[config.mk]
export PLATFORM = ihp-sg13g2
export DESIGN_NAME = alu
export DESIGN_NICKNAME = d
export VERILOG_FILES = /design/src/rtl/alu_pkg.sv /design/src/rtl/alu_shifter.sv /design/src/rtl/alu.sv
export SDC_FILE = /design/constraint.sdc
export NUM_CORES = 1
export LEC_CHECK = 0
export BUFFER_PORTS_ARGS = -buffer_cell sg13g2_buf_1
export CORE_UTILIZATION = 40
export DETAILED_ROUTE_END_ITERATION = 6
export PLACE_DENSITY = 0.69
export RECOVER_POWER = 50
export SLEW_MARGIN = 20
export SYNTH_ARGS = -nofsm -noshare
export SYNTH_HDL_FRONTEND = slang
export SYNTH_SLANG_ARGS = --single-unit
[constraint.sdc]
create_clock -name clk -period 2.5 [get_ports clk]
set_input_delay 0.125 -clock clk [delete_from_list [all_inputs] [get_ports clk]]
set_output_delay 0.125 -clock clk [all_outputs]
set_load 0.02 [all_outputs]
[src/rtl/alu_pkg.sv]
// ALU shared types: operation encoding and shift-amount width.
// Latency: none (types only). Backpressure: not applicable.
package alu_pkg;

  typedef enum logic [3:0] {
    OP_ADD  = 4'b0000,
    OP_SUB  = 4'b0001,
    OP_SLL  = 4'b0010,
    OP_SLT  = 4'b0011,
    OP_SLTU = 4'b0100,
    OP_XOR  = 4'b0101,
    OP_SRL  = 4'b0110,
    OP_SRA  = 4'b0111,
    OP_OR   = 4'b1000,
    OP_AND  = 4'b1001
  } alu_op_e;

  localparam int ALU_SHAMT_W = 5;

endpackage

[src/rtl/alu_shifter.sv]
// Barrel shifter for SLL/SRL/SRA, present only when ALU_SHIFT_EN is defined.
// Latency: combinational. Backpressure: none.
`ifdef ALU_SHIFT_EN
module alu_shifter
  import alu_pkg::*;
#(
  parameter int WIDTH = 32
) (
  input  logic [WIDTH-1:0]       data,
  input  logic [ALU_SHAMT_W-1:0] shamt,
  input  alu_op_e                op,
  output logic [WIDTH-1:0]       result
);

  always_comb begin
    result = '0;
    case (op)
      OP_SLL:  result = data << shamt;
      OP_SRL:  result = data >> shamt;
      OP_SRA:  result = $signed(data) >>> shamt;
      default: result = '0;
    endcase
  end

endmodule
`endif

[src/rtl/alu.sv]
// RV32-style ALU: combinational ALU_Out plus a one-cycle registered copy with zero flag.
// Latency 0 (ALU_Out) / 1 (ALU_Out_q); no backpressure. Shifts only with ALU_SHIFT_EN.
module alu
  import alu_pkg::*;
#(
  parameter int WIDTH = 32
) (
  input  logic             clk,
  input  logic             rst_n,
  input  logic [3:0]       ALU_sel,
  input  logic [WIDTH-1:0] reg1,
  input  logic [WIDTH-1:0] reg2,
  input  logic             in_valid,
  output logic [WIDTH-1:0] ALU_Out,
  output logic [WIDTH-1:0] ALU_Out_q,
  output logic             zero_q,
  output logic             out_valid
);

  alu_op_e          op;
  logic [WIDTH-1:0] alu_out;
  logic             lt_signed;
  logic             lt_unsigned;

  logic [WIDTH-1:0] result_d, result_q;
  logic             zero_d;
  logic             valid_d, valid_q;

  assign op          = alu_op_e'(ALU_sel);
  assign lt_signed   = $signed(reg1) < $signed(reg2);
  assign lt_unsigned = reg1 < reg2;

`ifdef ALU_SHIFT_EN
  logic [WIDTH-1:0] shift_res;

  alu_shifter #(
    .WIDTH(WIDTH)
  ) u_shifter (
    .data  (reg1),
    .shamt (reg2[ALU_SHAMT_W-1:0]),
    .op    (op),
    .result(shift_res)
  );
`endif

  // Unused and (without the shifter) shift selects fall through to zero.
  always_comb begin
    alu_out = '0;
    case (op)
      OP_ADD:  alu_out = reg1 + reg2;
      OP_SUB:  alu_out = reg1 - reg2;
      OP_SLT:  alu_out = {{(WIDTH-1){1'b0}}, lt_signed};
      OP_SLTU: alu_out = {{(WIDTH-1){1'b0}}, lt_unsigned};
      OP_XOR:  alu_out = reg1 ^ reg2;
      OP_OR:   alu_out = reg1 | reg2;
      OP_AND:  alu_out = reg1 & reg2;
`ifdef ALU_SHIFT_EN
      OP_SLL, OP_SRL, OP_SRA: alu_out = shift_res;
`endif
      default: alu_out = '0;
    endcase
  end

  assign ALU_Out = alu_out;

  always_comb begin
    result_d = result_q;
    zero_d   = zero_q;
    valid_d  = 1'b0;
    if (in_valid) begin
      result_d = alu_out;
      zero_d   = (alu_out == '0);
      valid_d  = 1'b1;
    end
  end

  // Reset wins over a same-edge valid input, dropping that result.
  always_ff @(posedge clk) begin
    if (!rst_n) begin
      result_q <= '0;
      zero_q   <= 1'b0;
      valid_q  <= 1'b0;
    end else begin
      result_q <= result_d;
      zero_q   <= zero_d;
      valid_q  <= valid_d;
    end
  end

  assign ALU_Out_q = result_q;
  assign out_valid = valid_q;

endmodule

==> results of run 1 <==
[registers in the layout, summed over array words and instances (netlist names)]
| register | count |
|---|---|
| ALU_Out_q | 32 |
| out_valid | 1 |
| zero_q | 1 |
[synthesized netlist by cell type]
cell      number
o21ai_1      105
a21oi_1      104
nor2_1       101
buf_1         83
nand2_1       81
inv_1         74
nand3_1       53
and2_1        51
a221oi_1      45
nand2b_1      39
dfrbpq_1      34
xnor2_1       33
a22oi_1       26
nor2b_1       26
a21o_1        24
mux2_1        19
nor3_1        19
nand4_1       17
xor2_1        17
and3_1        14
or2_1         14
nor4_1        13
buf_2         10
and4_1         9
buf_4          9
nand3b_1       7
or4_1          6
or3_1          5
buf_8          3
nor3_2         2
nand2b_2       1
nor4_2         1
tiehi          1
[worst register-to-register path: cells and delay by family (launching register included)]
kind / cells / stage delay [ns]
AND/OR/NAND/NOR: 2 / 0.15
AO/OA/AOI/OAI: 1 / 0.07
flip-flops: 1 / 0.19
[worst max path at each step]
stage,cells past startpoint,startpoint,endpoint
after floorplan,18,reg2[14],zero_q
after global placement,18,reg2[0],zero_q
after detailed placement,18,reg2[0],zero_q
after CTS,19,reg1[0],ALU_Out[30]
after global routing,21,reg1[0],zero_q
final,22,reg1[0],zero_q
[report_power, final]
part	internal, mW	switching, mW
sequential	0.779	0.0101
clock	0.271	0.164
combinational	0.430	0.586
[logic make-up (layout without fill, tap and decap cells)]
group,Yosys count,count (layout)
other,1,34
flip-flops,34,34
multiplexers,19,19
AO/OA/AOI/OAI,304,304
buffers and inverters,179,552
XOR/XNOR,50,50
AND/OR/NAND/NOR,459,459
[metal layers]
metal / up-vias / track usage / routed length, um
Metal5: - / 0 / 24
Metal1: 4434 / - / -
Metal4: 2 / 0.00660 / 2490
Metal3: 360 / 0.160 / 14400
Metal2: 3815 / 0.276 / 17000
[cell type report]
| class | instances | area [um^2] | share of cell area |
|---|---|---|---|
| clock inverter | 6 | 32.7 | 0.00224 |
| timing repair buffer | 463 | 3610 | 0.247 |
| inverter | 74 | 415 | 0.0285 |
| clock buffer | 9 | 212 | 0.0145 |
| multi-input combinational | 832 | 8420 | 0.577 |
| sequential | 34 | 1670 | 0.114 |
| tie | 34 | 247 | 0.0169 |
[placed cells by master (no fill, tap or decap), types with 2 or more instances in the layout]
cell and count:
buf_8 19, inv_1 75, mux2_1 19, or4_1 6
or2_1 14, nand2b_1 39, xnor2_1 33, buf_1 414
inv_2 4, or3_1 5, buf_2 37, and4_1 9
nor4_1 8, a21oi_1 96, nand2_1 78, nand4_1 17
a221oi_1 45, a21oi_2 8, nand3_1 53, nor2_1 100
nor4_2 6, nor2b_1 26, xor2_1 17, a22oi_1 26
tiehi 34, nor3_1 19, nand2_2 3, nor3_2 2
and3_1 14, a21o_1 24, dfrbpq_1 34, and2_1 51
nand3b_1 7, o21ai_1 105, buf_4 2
[what timing repair did]
action / in CTS / in global routing
hold endpoints to repair: 0 / 0
setup buffers: 16 / 16
pin swaps: 20 / 31
cloned: 0 / 0
setup endpoints to repair: 7 / 20
gates resized for setup: 21 / 37
[through the flow]
step	setup slack [ns]	power [mW]	hold slack (ns)	instance area, um^2	std cells
after floorplan	0.000949	1.41	0.317	11500	1079
after global placement	-0.338	1.71	0.311	13800	1409
after detailed placement	-0.396	1.73	0.303	13800	1409
after CTS	-0.108	2.20	0.191	14300	1439
after global routing	-0.349	2.37	0.195	14600	1452
final	-0.199	2.24	0.193	14600	1452
==> run summary, run 1 <==
status - finished, violations left
failing checks - negative setup slack
post-synth top area cell - dfrbpq_1
max-fanout violation count - 0
post-layout util - 0.524
Die Width - 203 um
HP Start - rst_n
Via density - 5.93
die area - 0.0412 mm^2
largest family of logic cells by synthesized area - simple AND/OR/NAND/NOR gates
top-area cell type share of the netlist area - 0.148
fin nets - 1519
total gr overflow - 0
CTS Buf Count - 9
compound-gate portion of the synthesized area - 0.278
fin crit share - 1.08
Slew Viols, Final - 0
clk_skew - 0 ns
reg-to-reg endpoint - ALU_Out_q[29]
CTS tree - done
Cell Rows - 44
initial DRC count - 528
Slowest cell on crit path - nand4_1
root buf cell - buf_8
Worst path top cell family by delay - simple AND/OR/NAND/NOR gates
RSZ-0062 raised after global routing - yes
Critical Path, Cell by Cell - buf_1, nand2b_2, buf_1, a22oi_1, nand4_1, nand3_1, buf_4, buf_8, nand4_1, a221oi_1, buf_2, buf_2, buf_8, mux2_1, and3_1, nor4_2, buf_2, nand3_1, nor4_2, and4_1, nand4_1, o21ai_1
crit path time final - 2.70 ns
latest clock arrival within the worst-skew pair - 0.17 ns
Clock Sinks - 34
Critical Path RT - 2.55 ns
Max Buffers Root-to-Sink - 2
mux contribution to synthesized area - 0.0306
CP max FO - 4
r2r setup slk - 1.97 ns
antenna viol nets, final - 0
vias in the first global route - 8103
synth top area cells - dfrbpq_1, o21ai_1, a21oi_1
Fin Setup TNS - -0.781 ns
Hold WC Path Type - input port to register
sequential-to-total area share from yosys stat - 0.148
Worst EP arrival - 2.75 ns
gpl congestion - 0.546
total track usage - 0.107
core area - 0.0279 mm^2
Fmax - 371 MHz
tap cells - 0
first-pass GRT wire length - 52300 um
Critical Path Source Type - input port
Final WS setup - -0.199 ns
power per cell area - 154 mW/mm^2
I/O pin cnt - 137
H-Tree Depth - 3
P&R area growth vs syn - 29.4%
leakage - 877 nW
vias after detailed routing - 8611
largest stage delay on the critical path - 0.21 ns
synthesized flop and latch total - 34
xor and xnor area share after synthesis - 0.0644
largest net degree at the start of global routing - 9
Synth cell types - 33
Cells after Synth - 1046
synthesized area - 0.0113 mm^2
Hold Path End - ALU_Out_q[14]
CP Capture Type - register
Max Cap Viol - 0
DR pass1 iterations - 5
antenna diode count - 0
post-detail-place hpwl - 28500 um
final wirelength - 33900 um
IO buf count - 136
Warnings, synthesis - 1
simple-gate share of the synthesized area - 0.363
Worst Path Buf+Inv - 8
hold_buf cts - 0
Die Span Y - 203 um
depth of the most critical reg-to-reg path - 3
Max transition margin - 0.883
clock-pin slew of the registers on the worst-case setup and hold paths - 0.03 ns
Final setup violation count - 10
Hold Crit Depth - 2
DRC viols - 0
Final Hold Viols - 0
R2R Path Start - ALU_Out_q[29]
CP Class - input port to register
maximum vdd drop - 3000 uV
initial core utilization - 0.405
Fill cells - 1779
share of cells above drive strength 1 - 0.0579
antenna violations before repair - 0
Syn Area/Cell - 10.8 um^2
worst slew pin tran - 0.293 ns
DR WL/cell - 23.3 um
(Power assumes the default switching activity.)
==> run 2, diff against run 1 <==
--- a/config.mk
+++ b/config.mk
@@ -6,9 +6,9 @@
 export NUM_CORES = 1
 export LEC_CHECK = 0
 export BUFFER_PORTS_ARGS = -buffer_cell sg13g2_buf_1
-export CORE_UTILIZATION = 40
+export CORE_UTILIZATION = 30
 export DETAILED_ROUTE_END_ITERATION = 6
-export PLACE_DENSITY = 0.69
+export PLACE_DENSITY = 0.56
 export RECOVER_POWER = 50
 export SLEW_MARGIN = 20
 export SYNTH_ARGS = -nofsm -noshare
==> run summary, run 2 (synthesis gave the netlist of run 1 again) <==
vias after detailed routing - 8852 (+2.8%)
total gr overflow - 0 (unchanged)
maximum vdd drop - 4390 uV (+46%)
Worst Setup SP - reg1[1]
Pint - 1.53 mW (+3.7%)
Critical Path, Cell by Cell - buf_2, nor2b_2, a221oi_1, nand4_1, nand3_1, buf_2, nand4_1, a221oi_1, buf_2, buf_1, buf_1, mux2_1, and3_1, nor4_2, buf_2, nand3_1, nor4_2, and4_1, nand4_1, o21ai_1
Worst Path Buf+Inv - 6 (-2)
Critical Path RT - 2.54 ns (about the same)
post-detail-place hpwl - 30600 um (+7.5%)
Slowest cell on crit path - nand4_1
share of cells above drive strength 1 - 0.0824 (+0.0245)
Max Buffers Root-to-Sink - 2 (unchanged)
initial core utilization - 0.308 (-0.0963)
hold_buf cts - 0 (unchanged)
CTS Buf Count - 9 (unchanged)
total track usage - 0.0918 (-0.0153)
cell with the most instances on the worst path - buf_2
Slew Viols, Final - 0 (unchanged)
power per cell area - 151 mW/mm^2 (-1.9%)
Seq. cell area - 0.00167 mm^2 (unchanged)
Fmax - 379 MHz (+2.3%)
worst hold slack - 0.205 ns (+0.0123 ns)
latest clock arrival within the worst-skew pair - 0.17 ns (about the same)
Hold WC Path Type - input port to register
Max Cap Viol - 0 (unchanged)
core area - 0.0366 mm^2 (+31%)
Final WS setup - -0.139 ns (+0.0599 ns)
pre-CTS WS - -0.328 ns (+0.0672 ns)
initial DRC count - 539 (+2.1%)
Final Hold Viols - 0 (unchanged)
Via density - 5.74 (-3.2%)
Cell Rows - 50 (+14%)
max-fanout violation count - 0 (unchanged)
Fin Setup TNS - -0.773 ns (+0.00763 ns)
sequential fraction of design power - 0.338 (-0.014)
antenna diode count - 0 (unchanged)
Max transition margin - 0.888 (+0.00467)
Fill cells - 2513 (+41%)
depth of the most critical reg-to-reg path - 3 (unchanged)
Comb power frac - 0.473 (+0.020)
gpl congestion - 0.522 (-4.4%)
Worst EP arrival - 2.68 ns (-0.07 ns)
vias in the first global route - 8692 (+7.3%)
Power Total - 2.33 mW (+4.0%)
max FFs per register - 32 (unchanged)
Die Span Y - 229 um (+13%)
final wirelength - 37100 um (+9.6%)
fin nets - 1609 (+5.9%)
reg-to-reg endpoint - ALU_Out_q[29]
failing checks - negative setup slack
largest stage delay on the critical path - 0.21 ns (about the same)
clock-pin slew of the registers on the worst-case setup and hold paths - 0.03 ns (about the same)
Switching Fraction - 0.341 (+0.00165)
DR WL/cell - 24.1 um (+3.2%)
CP max FO - 4 (unchanged)
Die Width - 229 um (+13%)
IO buf count - 136 (unchanged)
Clk pwr share - 0.189 (-0.006)
I/O pin cnt - 137 (unchanged)
first-pass GRT wire length - 56200 um (+7.6%)
R2R Path Start - ALU_Out_q[29]
Critical Path Source Type - input port
Worst path top cell family by delay - simple AND/OR/NAND/NOR gates
worst slew pin tran - 0.281 ns (-0.0117 ns)
leakage - 1360 nW (+55%)
CTS tree - done
WP depth - 20 (-9.1%)
antenna violations before repair - 0 (unchanged)
net switching power - 795 uW (+4.5%)
CP Class - input port to register
tap cells - 0 (unchanged)
clk_skew - 0 ns (unchanged)
Final setup violation count - 10 (unchanged)
most frequent cells in the layout - buf_1, o21ai_1, nor2_1
Clock Sinks - 34 (unchanged)
largest net degree at the start of global routing - 9 (unchanged)
P&R area growth vs syn - 37.3%
root buf cell - buf_8
crit path time final - 2.64 ns (-0.0599 ns)
RSZ-0062 raised after global routing - yes
H-Tree Depth - 3 (unchanged)
status - finished, violations left
DRC viols - 0 (unchanged)
area of the multi-input gates - 0.00847 mm^2 (+0.65%)
CP Capture Type - register
commonest non-fill, non-tap cell in the layout - buf_1
antenna viol nets, final - 0 (unchanged)
die area - 0.0524 mm^2 (+27%)
fin crit share - 1.06 (-0.0240)
r2r setup slk - 1.96 ns (about the same)
end of the critical path - zero_q
DR pass1 iterations - 4 (-1)
## run 2: area by class of cell
cell class	instances	area share
flip-flops and latches	34	0.108
multi-input cells	832	0.547
inverters	74	0.0270
clock buffers	9	0.0137
repair buffers	553	0.286
tie cells	34	0.0159
clock inverters	6	0.00211
## run 2: worst reg2reg max path, stage delays in order, from the launching register on
cell      delay [ns]
dfrbpq_1        0.18
nor2_1          0.10
a21oi_2         0.05
and2_1          0.09
## run 2: worst min-delay path by stage
stage                   from       endpoint  cells past startpoint
3_5_place_dp   ALU_Out_q[18]  ALU_Out_q[18]                      2
5_1_grt                rst_n  ALU_Out_q[14]                      2
2_1_floorplan      out_valid      out_valid                      0
6_report               rst_n  ALU_Out_q[14]                      2
3_3_place_gp          zero_q         zero_q                      2
4_1_cts             in_valid      out_valid                      2
## run 2: metrics by stage
stage	cell area, um^2	utilization	instances
2_1_floorplan	11500	-	1079
3_3_place_gp	14100	0.386	1446
3_5_place_dp	14100	0.386	1446
4_1_cts	15000	0.410	1523
5_1_grt	15500	0.423	1542
6_report	15500	0.423	1542
## run 2: metal layers
metal / vias up / track usage / routed length [um]
Metal5: - / 0 / 21
Metal4: 2 / 0.00209 / 1480
Metal3: 245 / 0.148 / 16600
Metal2: 4005 / 0.224 / 19100
Metal1: 4600 / - / -
## run 2: power groups by stage
stage               registers, mW  logic (mW)  clock network, mW
floorplan                   0.813       0.598                  0
global placement            0.794       0.960                  0
detailed placement          0.795       0.968                  0
CTS                         0.789        1.03              0.447
global route                0.791        1.21              0.476
finish                      0.789        1.10              0.439
## run 2: timing repair
action | in CTS | in global routing
pin swaps | 38 | 46
setup endpoints to repair | 6 | 24
setup buffers | 64 | 31
resized for setup | 37 | 64
==> run 3, diff against run 2 <==
--- a/config.mk
+++ b/config.mk
@@ -9,7 +9,6 @@
 export CORE_UTILIZATION = 30
 export DETAILED_ROUTE_END_ITERATION = 6
 export PLACE_DENSITY = 0.56
-export RECOVER_POWER = 50
 export SLEW_MARGIN = 20
 export SYNTH_ARGS = -nofsm -noshare
 export SYNTH_HDL_FRONTEND = slang
==> run summary, run 3 (synthesis gave the netlist of run 1 again) <==
Fin Setup TNS - -0.773 ns (+0.000769 ns)
Critical Path RT - 2.54 ns (about the same)
fin nets - 1609 (unchanged)
fin crit share - 1.06 (about the same)
status - finished, violations left
wire length on Metal2 - 19000 um (about the same)
maximum vdd drop - 4390 uV (unchanged)
antenna viol nets, final - 0 (unchanged)
final wirelength - 37100 um (about the same)
total gr overflow - 0 (unchanged)
largest net degree at the start of global routing - 9 (unchanged)
sequential fraction of design power - 0.338 (about the same)
core area - 0.0366 mm^2 (unchanged)
first-pass GRT wire length - 56200 um (unchanged)
DRC viols - 0 (unchanged)
Via density - 5.75 (about the same)
Cell Rows - 50 (unchanged)
Slew Viols, Final - 0 (unchanged)
final std cells w/o fill - 1542 (unchanged)
latest clock arrival within the worst-skew pair - 0.17 ns (about the same)
total track usage - 0.0918 (unchanged)
antenna diode count - 0 (unchanged)
Power Total - 2.33 mW (about the same)
Fmax - 379 MHz (about the same)
share of cells above drive strength 1 - 0.0830 (+0.000649)
Pint - 1.53 mW (about the same)
Die Width - 229 um (unchanged)
Placed Cells incl. Taps - 1446 (unchanged)
net switching power - 795 uW (about the same)
commonest non-fill, non-tap cell in the layout - buf_1
crit path time final - 2.64 ns (-0.000206 ns)
post-layout util - 0.423 (about the same)
Clock Sinks - 34 (unchanged)
Max Cap Viol - 0 (unchanged)
gpl congestion - 0.522 (unchanged)
I/O pin cnt - 137 (unchanged)
clock-pin slew of the registers on the worst-case setup and hold paths - 0.03 ns (about the same)
CTS tree - done
Final setup violation count - 10 (unchanged)
leakage - 1360 nW (about the same)
Die Span Y - 229 um (unchanged)
DP Area - 0.0141 mm^2 (unchanged)
most frequent cells in the layout - buf_1, o21ai_1, nor2_1
initial core utilization - 0.308 (unchanged)
Final WS setup - -0.139 ns (+0.000206 ns)
Metal4 Wirelength - 1490 um (+0.54%)
IO buf count - 136 (unchanged)
die area - 0.0524 mm^2 (unchanged)
CTS Buf Count - 9 (unchanged)
max-fanout violation count - 0 (unchanged)
DR WL/cell - 24.1 um (about the same)
DR WL Metal3 - 16600 um (about the same)
Comb power frac - 0.473 (about the same)
worst slew pin tran - 0.281 ns (unchanged)
Max Buffers Root-to-Sink - 2 (unchanged)
Finished Cell Area - 0.0155 mm^2 (about the same)
Worst EP arrival - 2.68 ns (about the same)
Critical Path Source Type - input port
RSZ-0062 raised after global routing - yes
clk_skew - 0 ns (unchanged)
P&R area growth vs syn - 37.3% (about the same)
H-Tree Depth - 3 (unchanged)
CP Class - input port to register
Switching Fraction - 0.341 (about the same)
hold_buf cts - 0 (unchanged)
initial DRC count - 539 (unchanged)
vias after detailed routing - 8859 (+0.079%)
Hold WC Path Type - input port to register
Max transition margin - 0.888 (unchanged)
antenna violations before repair - 0 (unchanged)
tap cells - 0 (unchanged)
power per cell area - 151 mW/mm^2 (about the same)
vias in the first global route - 8692 (unchanged)
root buf cell - buf_8
max FFs per register - 32 (unchanged)
post-detail-place hpwl - 30600 um (unchanged)
CP Capture Type - register
CP max FO - 4 (unchanged)
DR pass1 iterations - 4 (unchanged)
Final Hold Viols - 0 (unchanged)
Clk pwr share - 0.189 (about the same)
failing checks - negative setup slack
==> run 3: area by class of cell <==
type | instances | area [um^2]
clock buffers | 9 | 212
clock inverters | 6 | 32.7
fillers | 2514 | 21100
inverters | 74 | 417
multi-input cells | 832 | 8470
flip-flops and latches | 34 | 1670
tie cells | 34 | 247
repair buffers | 553 | 4430
==> run 3: worst max-delay path: stages <==
cell and delay, ns:
buf_2 0.07, nor2b_2 0.09, a221oi_1 0.19, nand4_1 0.21, nand3_1 0.15, buf_2 0.11
nand4_1 0.11, a221oi_1 0.16, buf_2 0.14, buf_1 0.07, buf_1 0.09, mux2_1 0.17
and3_1 0.10, nor4_2 0.14, buf_2 0.12, nand3_1 0.09, nor4_2 0.13, and4_1 0.19
nand4_1 0.11, o21ai_1 0.11
==> run 3: through the flow <==
step                      hold slack (ns)  setup WS, ns
after floorplan                     0.317      0.000949
after global placement              0.302        -0.301
after detailed placement            0.313        -0.328
after CTS                           0.196       -0.0930
after global routing                0.207        -0.331
final                               0.205        -0.139
==> run 3: per-layer routing <==
metal / vias to the layer above / share of wire / track usage
Metal5: - / 0.00057 / 0
Metal4: 2 / 0.040 / 0.00209
Metal3: 248 / 0.45 / 0.148
Metal2: 4009 / 0.51 / 0.224
Metal1: 4600 / - / -
==> run 3: what timing repair did <==
| item | 4_1_cts | 5_1_grt |
|---|---|---|
| gates resized for setup | 37 | 64 |
| pin swaps | 38 | 46 |
| endpoints found under the hold margin | 0 | 0 |
| setup endpoints to repair | 6 | 24 |
| setup buffers | 64 | 31 |
==> run 3: worst paths after layout <==
kind	to	slack (ns)	from	cells past startpoint
max reg2reg	ALU_Out_q[29]	1.96	ALU_Out_q[29]	3
min reg2reg	ALU_Out_q[18]	0.32	ALU_Out_q[18]	2
max	zero_q	-0.14	reg1[1]	20
min	ALU_Out_q[14]	0.21	rst_n	2
==> run 3: power groups by stage <==
| stage | combinational, mW | clock (mW) | sequential (mW) |
|---|---|---|---|
| finish | 1.10 | 0.439 | 0.789 |
| global route | 1.21 | 0.476 | 0.791 |
| CTS | 1.03 | 0.447 | 0.789 |
| detailed placement | 0.968 | 0 | 0.795 |
| global placement | 0.960 | 0 | 0.794 |
| floorplan | 0.598 | 0 | 0.813 |
